===== src/rtl/plc_output_pkg.sv =====
// Shared types and defaults for the PLC output path (register stage and
// shift driver).
package plc_output_pkg;

  localparam int unsigned OUT_WIDTH_DEF   = 16;
  localparam int unsigned OUT_CLK_DIV_DEF = 4;

  typedef enum logic [1:0] {
    ST_IDLE     = 2'd0,
    ST_SETUP    = 2'd1,
    ST_SHIFT_HI = 2'd2,
    ST_LATCH    = 2'd3
  } drv_state_t;

endpackage


===== src/rtl/output_phase_timer.sv =====
// Loadable down-counter timing one SRCLK/RCLK phase of the shift driver.
// terminal is high in the last of the CLK_DIV cycles following a load.
module output_phase_timer #(
  parameter int unsigned CLK_DIV = 4,
  localparam int unsigned CW = $clog2(CLK_DIV + 1)
) (
  input  logic CLK,
  input  logic RST,
  input  logic load,
  output logic terminal
);

  logic [CW-1:0] count;

  // reload on phase entry, count down to zero and park there
  always_ff @(posedge CLK or posedge RST) begin
    if (RST) begin
      count <= '0;
    end else if (load) begin
      count <= CW'(CLK_DIV);
    end else if (count != '0) begin
      count <= count - CW'(1);
    end
  end

  assign terminal = (count == CW'(1));

endmodule


===== src/rtl/output_shift_driver.sv =====
// Serialises the latched output image into a 74HC595-style shift/latch
// chain. All chain-facing outputs are registered.
// Optional macro OUTPUT_WATCHDOG_EN adds a sticky no-start watchdog that
// forces the chain outputs off.
//
// state       | meaning
// ------------+-----------------------------------------------
// ST_IDLE     | waiting for start, chain outputs idle
// ST_SETUP    | SRCLK low, SER presents the current bit
// ST_SHIFT_HI | SRCLK high, SER held; bit shifted on exit
// ST_LATCH    | RCLK high to transfer the chain to its outputs
module output_shift_driver
  import plc_output_pkg::*;
#(
  parameter int unsigned WIDTH      = OUT_WIDTH_DEF,
  parameter int unsigned CLK_DIV    = OUT_CLK_DIV_DEF,
  parameter bit          MSB_FIRST  = 1'b1,
  parameter int unsigned WDT_CYCLES = 100000
) (
  input  logic             CLK,
  input  logic             RST,
  input  logic [WIDTH-1:0] OUTPUTDRIVER_DATA,
  input  logic             OUTPUTDRIVER_START,
  output logic             OUTPUTDRIVER_BUSY,
  output logic             OUTPUTDRIVER_DONE,
  output logic             OUTPUTDRIVER_SER,
  output logic             OUTPUTDRIVER_SRCLK,
  output logic             OUTPUTDRIVER_RCLK,
  output logic             OUTPUTDRIVER_OE_N,
  output logic             OUTPUTDRIVER_WDT_FAULT
);

  localparam int unsigned BCW = $clog2(WIDTH + 1);

  drv_state_t       state_q, state_d;
  logic [WIDTH-1:0] sreg_q, sreg_d;
  logic [BCW-1:0]   bcnt_q, bcnt_d;
  logic             ser_q, ser_d;
  logic             srclk_q, srclk_d;
  logic             rclk_q, rclk_d;
  logic             busy_q, busy_d;
  logic             done_q, done_d;
  logic             oe_n_q, oe_n_d;
  logic             phase_load;
  logic             phase_tc;
  logic             wdt_trip;

  function automatic logic lead_bit(input logic [WIDTH-1:0] v);
    return MSB_FIRST ? v[WIDTH-1] : v[0];
  endfunction

  function automatic logic [WIDTH-1:0] shift_out(input logic [WIDTH-1:0] v);
    return MSB_FIRST ? (v << 1) : (v >> 1);
  endfunction

  output_phase_timer #(
    .CLK_DIV(CLK_DIV)
  ) u_phase_timer (
    .CLK     (CLK),
    .RST     (RST),
    .load    (phase_load),
    .terminal(phase_tc)
  );

  // next-state and next-output decode; every output is computed here and
  // registered below so nothing reaches the pins combinationally
  always_comb begin
    state_d    = state_q;
    sreg_d     = sreg_q;
    bcnt_d     = bcnt_q;
    ser_d      = ser_q;
    srclk_d    = srclk_q;
    rclk_d     = rclk_q;
    busy_d     = busy_q;
    done_d     = 1'b0;
    oe_n_d     = oe_n_q;
    phase_load = 1'b0;

    case (state_q)
      ST_IDLE: begin
        if (OUTPUTDRIVER_START) begin
          sreg_d     = OUTPUTDRIVER_DATA;
          bcnt_d     = BCW'(WIDTH);
          ser_d      = lead_bit(OUTPUTDRIVER_DATA);
          srclk_d    = 1'b0;
          busy_d     = 1'b1;
          phase_load = 1'b1;
          state_d    = ST_SETUP;
        end
      end
      ST_SETUP: begin
        if (phase_tc) begin
          srclk_d    = 1'b1;
          phase_load = 1'b1;
          state_d    = ST_SHIFT_HI;
        end
      end
      ST_SHIFT_HI: begin
        if (phase_tc) begin
          srclk_d    = 1'b0;
          phase_load = 1'b1;
          sreg_d     = shift_out(sreg_q);
          bcnt_d     = bcnt_q - BCW'(1);
          if (bcnt_q == BCW'(1)) begin
            ser_d   = 1'b0;
            rclk_d  = 1'b1;
            state_d = ST_LATCH;
          end else begin
            ser_d   = lead_bit(sreg_d);
            state_d = ST_SETUP;
          end
        end
      end
      ST_LATCH: begin
        if (phase_tc) begin
          rclk_d  = 1'b0;
          done_d  = 1'b1;
          busy_d  = 1'b0;
          oe_n_d  = 1'b0;
          state_d = ST_IDLE;
        end
      end
      default: state_d = ST_IDLE;
    endcase

    // a watchdog fault keeps the physical outputs disabled regardless
    if (wdt_trip) oe_n_d = 1'b1;
  end

  // state and output registers; reset aborts any transfer without a latch
  always_ff @(posedge CLK or posedge RST) begin
    if (RST) begin
      state_q <= ST_IDLE;
      sreg_q  <= '0;
      bcnt_q  <= '0;
      ser_q   <= 1'b0;
      srclk_q <= 1'b0;
      rclk_q  <= 1'b0;
      busy_q  <= 1'b0;
      done_q  <= 1'b0;
      oe_n_q  <= 1'b1;
    end else begin
      state_q <= state_d;
      sreg_q  <= sreg_d;
      bcnt_q  <= bcnt_d;
      ser_q   <= ser_d;
      srclk_q <= srclk_d;
      rclk_q  <= rclk_d;
      busy_q  <= busy_d;
      done_q  <= done_d;
      oe_n_q  <= oe_n_d;
    end
  end

`ifdef OUTPUT_WATCHDOG_EN
  localparam int unsigned WCW = $clog2(WDT_CYCLES + 1);

  logic [WCW-1:0] wdt_cnt_q;
  logic           wdt_fault_q;

  assign wdt_trip = wdt_fault_q || (wdt_cnt_q == WCW'(WDT_CYCLES));

  // idle-time counter; an accepted start shows the scan loop is alive
  always_ff @(posedge CLK or posedge RST) begin
    if (RST) begin
      wdt_cnt_q   <= '0;
      wdt_fault_q <= 1'b0;
    end else begin
      wdt_fault_q <= wdt_trip;
      if (state_q == ST_IDLE && OUTPUTDRIVER_START) begin
        wdt_cnt_q <= '0;
      end else if (wdt_cnt_q != WCW'(WDT_CYCLES)) begin
        wdt_cnt_q <= wdt_cnt_q + WCW'(1);
      end
    end
  end

  assign OUTPUTDRIVER_WDT_FAULT = wdt_fault_q;
`else
  logic unused_wdt_cycles;

  assign unused_wdt_cycles      = ^WDT_CYCLES;
  assign wdt_trip               = 1'b0;
  assign OUTPUTDRIVER_WDT_FAULT = 1'b0;
`endif

  assign OUTPUTDRIVER_BUSY  = busy_q;
  assign OUTPUTDRIVER_DONE  = done_q;
  assign OUTPUTDRIVER_SER   = ser_q;
  assign OUTPUTDRIVER_SRCLK = srclk_q;
  assign OUTPUTDRIVER_RCLK  = rclk_q;
  assign OUTPUTDRIVER_OE_N  = oe_n_q;

endmodule


===== config.mk =====
export PLATFORM = asap7
export DESIGN_NAME = output_shift_driver
export DESIGN_NICKNAME = d
export VERILOG_FILES = /design/src/rtl/plc_output_pkg.sv /design/src/rtl/output_phase_timer.sv /design/src/rtl/output_shift_driver.sv
export SDC_FILE = /design/constraint.sdc
export NUM_CORES = 1
export LEC_CHECK = 0
export BUFFER_PORTS_ARGS = -buffer_cell BUFx2_ASAP7_75t_R
export CAP_MARGIN = 15
export CORE_MARGIN = 1.5
export CORE_UTILIZATION = 45
export CORNER = BC
export CTS_CLUSTER_SIZE = 25
export DETAILED_ROUTE_END_ITERATION = 10
export PLACE_DENSITY_LB_ADDON = 0.1
export SYNTH_ARGS = -nofsm -noshare
export SYNTH_HDL_FRONTEND = slang
export SYNTH_SLANG_ARGS = --single-unit

===== constraint.sdc =====
# times in ps, capacitances in fF
create_clock -name CLK -period 175 [get_ports CLK]
set_input_delay 17.5 -clock CLK [delete_from_list [all_inputs] [get_ports CLK]]
set_output_delay 17.5 -clock CLK [all_outputs]
set_load 5 [all_outputs]

===== asap7_excerpts/config.mk =====
# From asap7/config.mk (excerpt)
# A value set with ?= is a default, which the design's own settings replace.
export DONT_USE_CELLS          = *x1p*_ASAP7* *xp*_ASAP7*
export DONT_USE_CELLS          += SDF* ICG*
export IO_PLACER_H             ?= M4
export IO_PLACER_V             ?= M5
export MIN_ROUTING_LAYER       ?= M2
export MIN_CLK_ROUTING_LAYER   ?= M4
export MAX_ROUTING_LAYER       ?= M7

===== asap7_excerpts/tech.lef =====
# From asap7/lef/asap7_tech_1x_201209.lef (excerpt)
LAYER M1
  TYPE ROUTING ;
  DIRECTION VERTICAL ;
  PITCH 0.036 ;
  WIDTH 0.018 ;
END M1
LAYER M2
  TYPE ROUTING ;
  DIRECTION HORIZONTAL ;
  WIDTH 0.018 ;
  PITCH 0.045 0.036 ;
END M2
LAYER M3
  TYPE ROUTING ;
  DIRECTION VERTICAL ;
  PITCH 0.036 ;
  WIDTH 0.018 ;
END M3
LAYER M4
  TYPE ROUTING ;
  DIRECTION HORIZONTAL ;
  PITCH 0.048 ;
  WIDTH 0.024 ;
END M4
LAYER M5
  TYPE ROUTING ;
  DIRECTION VERTICAL ;
  PITCH 0.048 ;
  WIDTH 0.024 ;
END M5
LAYER M6
  TYPE ROUTING ;
  DIRECTION HORIZONTAL ;
  PITCH 0.064 ;
  WIDTH 0.032 ;
END M6
LAYER M7
  TYPE ROUTING ;
  DIRECTION VERTICAL ;
  PITCH 0.064 ;
  WIDTH 0.032 ;
  TYPE ROUTING ;
  DIRECTION VERTICAL ;
END M7
# From asap7/lef/asap7sc7p5t_28_R_1x_220121a.lef (excerpt)
SITE asap7sc7p5t
  CLASS CORE ;
  SIZE 0.054 BY 0.270 ;
END asap7sc7p5t

===== asap7_excerpts/setRC.tcl =====
# From asap7/setRC.tcl (excerpt)
# Resistance in kohm and capacitance in fF, per um of wire. Final timing uses extracted values instead.
set_layer_rc -layer M2 -resistance 4.62311E-02 -capacitance 1.84542E-01
set_layer_rc -layer M3 -resistance 3.63251E-02 -capacitance 1.53955E-01
set_layer_rc -layer M4 -resistance 2.03083E-02 -capacitance 1.89434E-01
set_layer_rc -layer M5 -resistance 1.93005E-02 -capacitance 1.71593E-01
set_layer_rc -layer M6 -resistance 1.18619E-02 -capacitance 1.76146E-01
set_layer_rc -layer M7 -resistance 1.25311E-02 -capacitance 1.47030E-01
set_wire_rc -signal -resistance 3.23151E-02 -capacitance 1.73323E-01
set_wire_rc -clock -resistance 5.13971E-02 -capacitance 1.44549E-01

===== asap7_excerpts/cells.lib =====
/* An excerpt, not the whole library; the values are those that the flow read. It holds, for a
   selection of cell families, the type with the most total area after synthesis of the first run.
   It also covers part of the worst setup path after layout of the first run. Some of that path's
   arcs have their delay table, in full. The other tables are samples, cut to their first index
   points. All files have the units and conditions of the first. Other cells, attributes and tables
   are omitted. */
/* asap7/lib/NLDM/asap7sc7p5t_AO_RVT_FF_nldm_211120.lib.gz */
library (asap7sc7p5t_AO_RVT_FF_nldm_211120) {
  delay_model : table_lookup;
  capacitive_load_unit (1,ff);
  leakage_power_unit : "1pW";
  time_unit : "1ps";
  voltage_unit : "1V";
  input_threshold_pct_fall : 50;
  input_threshold_pct_rise : 50;
  nom_temperature : 0;
  nom_voltage : 0.77;
  output_threshold_pct_fall : 50;
  output_threshold_pct_rise : 50;
  slew_lower_threshold_pct_fall : 10;
  slew_lower_threshold_pct_rise : 10;
  slew_upper_threshold_pct_fall : 90;
  slew_upper_threshold_pct_rise : 90;
  operating_conditions (PVT_0P77V_0C) {
    process : 1;
    temperature : 0;
    voltage : 0.77;
  }
  cell (AO21x1_ASAP7_75t_R) {
    area : 0.08748;
    leakage_power () {
      value : 82.0151;
    }
    pin (Y) {
      direction : output;
      function : "(A1 * A2) + (B)";
    }
    pin (A1) {
      direction : input;
      capacitance : 0.620008;
    }
    pin (A2) {
      direction : input;
      capacitance : 0.634173;
    }
    pin (B) {
      direction : input;
      capacitance : 0.634463;
    }
  }
}
/* asap7/lib/NLDM/asap7sc7p5t_INVBUF_RVT_FF_nldm_220122.lib.gz */
library (asap7sc7p5t_INVBUF_RVT_FF_nldm_211120) {
  lu_table_template (delay_template_7x7_x1) {
    variable_1 : input_net_transition;
    variable_2 : total_output_net_capacitance;
  }
  cell (BUFx6f_ASAP7_75t_R) {
    area : 0.1458;
    pin (Y) {
      direction : output;
      function : "A";
      timing () {
        related_pin : "A";
        timing_sense : positive_unate;
        timing_type : combinational;
        cell_rise (delay_template_7x7_x1) {
          index_1 ("5, 10, 20, 40, 80, 160, 320");
          index_2 ("2.88, 5.76, 11.52, 23.04, 46.08, 92.16, 184.32");
          values ( \
            "11.1796, 12.8783, 15.8158, 21.211, 31.6714, 52.4367, 93.878", \
            "12.7552, 14.4453, 17.3573, 22.7503, 33.1754, 54.0266, 95.4381", \
            "15.2904, 17.0001, 19.9247, 25.3504, 35.7968, 56.5456, 97.9057", \
            "18.7636, 20.5212, 23.5191, 28.9429, 39.4394, 60.216, 101.649", \
            "23.2679, 25.1298, 28.2278, 33.6601, 44.03, 64.9119, 106.453", \
            "28.7549, 30.8306, 34.1025, 39.6278, 50.11, 70.8639, 112.367", \
            "34.8474, 37.2272, 40.9109, 46.8083, 57.3144, 77.7961, 119.399" \
          );
        }
      }
    }
    pin (A) {
      direction : input;
      capacitance : 1.33316;
    }
  }
}
/* asap7/lib/NLDM/asap7sc7p5t_OA_RVT_FF_nldm_211120.lib.gz */
library (asap7sc7p5t_OA_RVT_FF_nldm_211120) {
  cell (OA21x2_ASAP7_75t_R) {
    area : 0.10206;
    leakage_power () {
      value : 118.393;
    }
    pin (Y) {
      direction : output;
      function : "(A1 * B) + (A2 * B)";
    }
    pin (A1) {
      direction : input;
      capacitance : 0.618357;
    }
    pin (A2) {
      direction : input;
      capacitance : 0.64849;
    }
    pin (B) {
      direction : input;
      capacitance : 0.636321;
    }
  }
}
/* asap7/lib/NLDM/asap7sc7p5t_SIMPLE_RVT_FF_nldm_211120.lib.gz */
library (asap7sc7p5t_SIMPLE_RVT_FF_nldm_250407) {
  lu_table_template (delay_template_7x7) {
    variable_1 : input_net_transition;
    variable_2 : total_output_net_capacitance;
  }
  cell (AND3x1_ASAP7_75t_R) {
    area : 0.08748;
    cell_leakage_power : 64.4823;
    leakage_power () {
      value : 64.4823;
    }
    pin (Y) {
      direction : output;
      function : "(A * B * C)";
    }
    pin (A) {
      direction : input;
      capacitance : 0.653322;
    }
    pin (B) {
      direction : input;
      capacitance : 0.612447;
    }
    pin (C) {
      direction : input;
      capacitance : 0.645417;
    }
  }
  cell (AND4x2_ASAP7_75t_R) {
    area : 0.11664;
    pin (Y) {
      direction : output;
      function : "(A * B * C * D)";
      timing () {
        related_pin : "D";
        timing_sense : positive_unate;
        timing_type : combinational;
        cell_rise (delay_template_7x7) {
          index_1 ("5, 10, 20, 40, 80, 160, 320");
          index_2 ("1.44, 2.88, 5.76, 11.52, 23.04, 46.08, 92.16");
          values ( \
            "26.2911, 29.5639, 34.8911, 43.8691, 59.9227, 90.6575, 151.53", \
            "26.9154, 30.1883, 35.5136, 44.4924, 60.5628, 91.2817, 152.157", \
            "27.9629, 31.232, 36.5554, 45.5351, 61.5901, 92.335, 153.21", \
            "29.6108, 32.9151, 38.2894, 47.305, 63.3881, 94.1326, 155.008", \
            "32.0571, 35.4309, 40.8816, 50.0111, 66.2536, 97.086, 157.957", \
            "35.8941, 39.4073, 45.0193, 54.3003, 70.6581, 101.598, 162.665", \
            "41.4636, 45.2412, 51.2216, 61.0194, 77.6487, 108.914, 169.961" \
          );
        }
      }
    }
    pin (A) {
      direction : input;
      capacitance : 0.656848;
    }
    pin (B) {
      direction : input;
      capacitance : 0.613642;
    }
    pin (C) {
      direction : input;
      capacitance : 0.611367;
    }
    pin (D) {
      direction : input;
      capacitance : 0.629098;
    }
  }
}
/* asap7/lib/NLDM/asap7sc7p5t_SEQ_RVT_FF_nldm_220123.lib */
library (asap7sc7p5t_SEQ_RVT_FF_nldm_220123) {
  power_lut_template (passive_power_template_7x1) {
    variable_1 : input_transition_time;
  }
  cell (DFFASRHQNx1_ASAP7_75t_R) {
    area : 0.37908;
    leakage_power () {
      value : 190.671;
    }
    pin (QN) {
      direction : output;
      function : "IQN";
    }
    pin (CLK) {
      direction : input;
      capacitance : 0.503152;
      internal_power () {
        when : "(!D * !RESETN * !SETN * !QN)";
        rise_power (passive_power_template_7x1) {
          index_1 ("5, 10");
          values ( \
            "0.3345, 0.32966" \
          );
        }
      }
    }
    pin (D) {
      direction : input;
      capacitance : 0.623429;
    }
    pin (RESETN) {
      direction : input;
      capacitance : 0.802909;
    }
    pin (SETN) {
      direction : input;
      capacitance : 1.16446;
    }
    ff (IQN,IQNN) {
      clear : "!SETN";
      clocked_on : "CLK";
      next_state : "!D";
      preset : "!RESETN";
    }
  }
}

-- The excerpt's cells in the synthesized netlist of the first run
- instances and area (cell ; number ; total area (µm²)):
    DFFASRHQNx1 ; 31 ; 11.751
    AO21x1 ; 28 ; 2.449
    OA21x2 ; 19 ; 1.939
    AND3x1 ; 21 ; 1.837
    BUFx6f ; 2 ; 0.292
    AND4x2 ; 1 ; 0.117
    types not in the excerpt (26) ; 86 ; 7.450
    all cells ; 188 ; 25.836

-- Slew, load and delay along the final worst setup path of the first run
Extracted parasitics: loads include the wires, and delays are computed at the effective capacitance, not at the whole load.
- path type: register -> register
- launch clock arrival: 36.1 ps
- arc by arc (cell ; arc ; transitions ; wire delay to the input (ps) ; slew at the input (ps) ; load (fF) ; cell delay (ps)):
    DFFASRHQNx1 ; CLK to QN ; rise to fall ; 0.0 ; 20.5 ; 5.23 ; 58.6
    NOR2x2 ; B to Y ; fall to rise ; 1.0 ; 40.3 ; 1.62 ; 12.1
    AO21x2 ; A2 to Y ; rise to rise ; 0.1 ; 15.3 ; 5.54 ; 24.3
    BUFx6f ; A to Y ; rise to rise ; 0.3 ; 20.9 ; 14.67 ; 20.5
    AND4x2 ; D to Y ; rise to rise ; 3.1 ; 21.6 ; 0.72 ; 26.4
    AO21x1 ; B to Y ; rise to rise ; 0.1 ; 9.4 ; 0.87 ; 12.1
- arrival time: 194.7 ps
- data required time: 197.5 ps
- path slack: 2.8 ps

==> metrics, run 1 <==
sequential share of power 34.0%; Core Area 55.1 sq um; CTS root buf BUFx2; Power Internal 0.903 mW; launch point of the worst reg-to-reg path u_phase_timer.count[0]; Max-Cap Viols 0; Synth Register Bits 31; Async SR Flop Fraction 100%; worst r2r dst bcnt_q[0]; top cell family by delay on the critical path flip-flops; Seq/Total Area, Yosys 45.5%; I/O pins 26; Initial Utilization 46.9%; Detailed Routing Iterations Pass 1 4; placed inst area 31.1 sq um; ant diodes 0; flop2flop setup slack 3 ps; Peak VDD IR 8600 uV; Hold Path Class in -> reg; post-synthesis compound-gate area fraction 27.0%; post-synthesis xor/xnor area fraction 0%; Final setup viols 0; fin. max-slew vios 0; fin crit period 172 ps; Slew HR 72.7%; Slew @ Worst Pin 87.4 ps; count of input and output buffers 24; Layout Area Growth over Synthesis 24.0%; pwr/cell area 46,900 nW/um^2; chip width 10.6 um; termination of the worst setup path bcnt_q[0]; first-pass GRT wire length 817 um; CTS clk-pin slew, worst paths 21 ps; pre-CTS setup slack 0.720 ps; total CTS buffers 5; proportion of layout cells with a drive suffix above 1 33.5%; worst path required time 198 ps; outcome completed; FMAX 5810 MHz; Die Y 10.6 um; Comb power frac 57.3%; library cells used by synthesis 32; design area 32.0 sq um; Critical Path Source Type flip-flop; Vias/cell 5.91; Std-Cell Rows 27; ys flop type DFFASRHQNx1; CP Capture Type flip-flop; setup_tns 0 ps; Clk pwr share 8.7%; Critical Path Stages 5; commonest non-fill, non-tap cell in the layout BUFx2; CP startpoint u_phase_timer.count[0]; nets@finish 280; CTS tree built; Layout Skew 3.18 ps; simple-gate share of the synthesized area 17.4%; kind of critical path reg -> reg; die area 112 sq um; R2R cell count 5; Num Clock Sinks 31; Final Hold Fails 0; hpwl dp 367 um; fin crit share 98.4%; Congestion Overflow GR 0; largest net degree at the start of global routing 20; Post-Syn Area per Cell 0.137 sq um; YS warnings 1; DRC Markers 0; fillcell total 335; slowest CP cell DFFASRHQNx1; post-synthesis adder-cell area fraction 0%; crit path buf inv count 1; DR iter-0 viols 22; critical path arrival 195 ps; vias in the first global route 1,746; most frequent cells in the layout 33 x BUFx2, 31 x DFFASRHQNx1, 31 x TIEHIx1; Clock Tree Buf Depth 2; vias 1,855; CTS H-tree depth 2; max incr delay on CP 59 ps; Final WS setup 2.82 ps; clock latency at the later pin of the worst-skew pair 36 ps; static leakage 15.4 nW; worst-path cell chain NOR2x2, AO21x2, BUFx6f, AND4x2, AO21x1; Mapped Cells 188; Final Util 58.1%; sw frac 40.0%; combinational family with the most area after synthesis compound AO/OA/AOI/OAI gates; final WL 493 um; Synth Cell Area 25.8 sq um; Tot Pwr 1.50 mW; Switch Pwr 0.601 mW; Placer Congestion 0.524; CP max FO 16; gr usage total 5.71%; drt wl/cell 1.57 um; Post-DRT Antenna Nets 0; RSZ-0062 raised after global routing false
## worst min path at each step
stage / start / end / cells past startpoint
floorplan: OUTPUTDRIVER_DATA[0] / sreg_q[0] / 1
global placement: OUTPUTDRIVER_DATA[0] / sreg_q[0] / 2
detailed placement: OUTPUTDRIVER_DATA[0] / sreg_q[0] / 2
CTS: OUTPUTDRIVER_DATA[9] / sreg_q[9] / 4
global route: OUTPUTDRIVER_START / OUTPUTDRIVER_SRCLK / 3
finish: OUTPUTDRIVER_START / OUTPUTDRIVER_SRCLK / 3
## worst register-to-register path, delay by kind of cell (launching register included)
kind                   cells  stage delay, ps
AOI/OAI and AO/OA          2              37
buffers and inverters      1              21
and+or+nand+nor            2              43
DFF                        1              59
## sequential cells by signal (all words and copies together), names as in the netlist
name	flops
OUTPUTDRIVER_RCLK	1
OUTPUTDRIVER_BUSY	1
sreg_q	15
OUTPUTDRIVER_SER	1
bcnt_q	5
state_q	2
OUTPUTDRIVER_SRCLK	1
OUTPUTDRIVER_DONE	1
u_phase_timer.count	3
OUTPUTDRIVER_OE_N	1
## power by group through the flow
stage / clock, mW / combinational (mW) / sequential [mW]
final: 0.130 / 0.862 / 0.512
after global routing: 0.143 / 0.905 / 0.518
after CTS: 0.133 / 0.856 / 0.513
after detailed placement: 0 / 0.849 / 0.519
after global placement: 0 / 0.847 / 0.518
after floorplan: 0 / 0.731 / 0.504
## repair_timing
item	CTS	global route
setup buffers	0	3
pin swaps	0	3
gates resized for setup	1	0
setup endpoints to repair	3	13
hold buffers	2	1
endpoints found under the hold margin	12	1
## layout make-up
cell class	count	area [sq um]	area share [%]
flip-flops and latches	31	11.8	36.7
well taps	54	1.57	4.91
repair buffers	50	4.21	13.1
multi-input cells	115	11.5	35.9
inverters	26	1.15	3.59
tie cells	32	1.40	4.37
clock buffers	6	0.437	1.36
## cell usage after synthesis, types with 2 or more instances
cell type / n / area [sq um]
DFFASRHQNx1: 31 / 11.8
OA22x2: 2 / 0.292
BUFx3: 2 / 0.175
OA21x2: 19 / 1.94
BUFx6f: 2 / 0.292
AO21x1: 28 / 2.45
AND2x4: 2 / 0.292
OR3x1: 3 / 0.262
AND4x1: 2 / 0.204
OAI21x1: 6 / 0.700
AND3x1: 21 / 1.84
NOR2x1: 5 / 0.437
AO22x1: 2 / 0.262
AOI21x1: 6 / 0.700
BUFx2: 9 / 0.656
NAND2x1: 8 / 0.700
INVx1: 25 / 1.09
## layer usage
layer	up-vias	global-route usage, %	wire length [um]
M5	0	1.76	15
M1	743	-	-
M7	-	0	0
M6	0	0	0
M2	1017	13.3	205
M3	76	10.7	235
M4	19	2.03	36
## cell families after synthesis
group,Yosys count
other,2
AND/OR/NAND/NOR,47
flip-flops,31
AO/OA/AOI/OAI,68
buffers and inverters,40
## through the flow
| step | hold WS, ps | std cells |
|---|---|---|
| after floorplan | 22.9 | 218 |
| after global placement | 35.3 | 302 |
| after detailed placement | 35.3 | 302 |
| after CTS | 2.06 | 310 |
| after global routing | 3.45 | 314 |
| final | 5.07 | 314 |
(Power assumes the default switching activity.)
==> run 2: changes to the inputs <==
Settings changed: CORE_UTILIZATION 45 to 48.
Clock period 175 ps to 160 ps, I/O delays scaled along.
==> metrics, run 2 (synthesis results as in run 1) <==
clock latency at the later pin of the worst-skew pair 37 ps; Layout Area Growth over Synthesis 30.1%; most frequent cells in the layout 32 x BUFx2, 31 x DFFASRHQNx1, 31 x TIEHIx1; kind of critical path reg -> reg; ant diodes 0; DR iter-0 viols 32; vias in the first global route 1,792; fin. max-slew vios 0; Placed Cells 304; Critical Path Source Type flip-flop; Num Clock Sinks 31; total CTS buffers 5; WL M3 244 um; Max-Cap Viols 0; Slew HR 84.8%; biggest regs sreg_q (15), bcnt_q (5), u_phase_timer.count (3); CTS root buf BUFx2; pre-CTS setup slack -10.0 ps; Hold Path Class in -> reg; Clock Tree Buf Depth 2; vias 1,999; routed wire length on M4 59 um; chip width 10.3 um; DRC Markers 0; fin cells 326; Final Hold Fails 0; fin crit share 104%; M2 wire length 191 um; nets@finish 292; gr usage total 5.85%; Layout Skew 3.07 ps; fin crit period 166 ps; FMAX 6030 MHz; CTS tree built; CP max FO 6; Detailed Routing Iterations Pass 1 2; Vias/cell 6.13; I/O pins 26; Final WS setup -5.75 ps; CTS clk-pin slew, worst paths 23 ps; count of input and output buffers 24; final WL 507 um; largest net degree at the start of global routing 28; pwr/cell area 54,100 nW/um^2; violated checks negative setup slack; CP Capture Type flip-flop; Placer Congestion 0.522; commonest non-fill, non-tap cell in the layout BUFx2; Slew @ Worst Pin 48.7 ps; Final setup viols 18; CTS H-tree depth 2; outcome complete, but fails checks; Die Y 10.3 um; drt wl/cell 1.56 um; Initial Utilization 50.5%; proportion of layout cells with a drive suffix above 1 36.5%; first-pass GRT wire length 837 um; Peak VDD IR 10,600 uV; number of flip-flops in the largest register 15; Congestion Overflow GR 0; Post-DRT Antenna Nets 0; hpwl dp 362 um; Core Area 51.2 sq um; RSZ-0062 raised after global routing true; worst path required time 187 ps; Biggest register sreg_q; critical path arrival 192 ps; Std-Cell Rows 26; static leakage 16.8 nW; die area 107 sq um
-- run 2: changes by cell type in the layout (fill, tap and decap cells not counted), sizes merged --
cell,change
NAND2,+1
BUF,+12
INV,+1
-- run 2: worst paths after layout --
| kind | start | endpoint | slack, ps | cells after the start |
|---|---|---|---|---|
| setup / recovery | state_q[1] | bcnt_q[0] | -6 | 6 |
| hold / removal | OUTPUTDRIVER_START | OUTPUTDRIVER_SRCLK | 2 | 3 |
| setup reg to reg | state_q[1] | bcnt_q[0] | -6 | 6 |
| hold reg to reg | OUTPUTDRIVER_SER | OUTPUTDRIVER_SER | 38 | 1 |
| max in group asynchronous | RST | OUTPUTDRIVER_OE_N | 123 | 4 |
| min in group asynchronous | RST | u_phase_timer.count[0] | 5 | 4 |
-- run 2: power by group --
group	internal (mW)	switching, mW	leakage [nW]
logic	0.539	0.516	12.5
registers	0.469	0.0744	3.63
clock network	0.115	0.105	0.647
-- run 2: per-layer routing --
layer / GRT usage [%] / up-vias / part of all wire (%)
M7: 0 / - / 0
M6: 0 / 0 / 0
M5: 1.42 / 0 / 2.4
M4: 2.19 / 18 / 12
M3: 11.2 / 122 / 48
M2: 13.7 / 1089 / 38
M1: - / 770 / -
-- run 2: cell type report --
class	instances	area (sq um)
Fill cell	298	17.6
Sequential cell	31	11.8
Multi-Input combinational cell	116	11.6
Timing Repair Buffer	61	5.32
Tap cell	52	1.52
Tie cell	32	1.40
Inverter	26	1.17
Clock buffer	7	0.773
Clock inverter	1	0.0729
-- run 2: what timing repair did --
| item | 4_1_cts | 5_1_grt |
|---|---|---|
| hold buffers | 3 | 0 |
| pin swaps | 5 | 6 |
| endpoints found under the setup margin | 16 | 20 |
| endpoints found under the hold margin | 26 | 0 |
| setup buffers | 8 | 1 |
| gates cloned | 2 | 0 |
| resized for setup | 5 | 1 |
-- run 2: worst max-delay path, cell delays in order (launching register included) --
cell and delay, ps:
DFFASRHQNx1 45, BUFx3 18, NOR2x2 8, AO21x2 28, BUFx6f 19, AND4x2 23
AO21x1 12
-- run 2: metrics by stage --
step                      hold slack, ps  power (mW)  TNS [ps]  util (%)  area (sq um)
after floorplan                     21.4        1.35     -63.7         -          27.2
after global placement              32.9        1.52     -80.3      61.4          31.4
after detailed placement            33.4        1.52     -98.9      61.4          31.4
after CTS                           1.94        1.81     -33.9      65.4          33.5
after global routing               0.795        1.88      -134      65.7          33.6
final                               2.26        1.82     -50.2      65.7          33.6
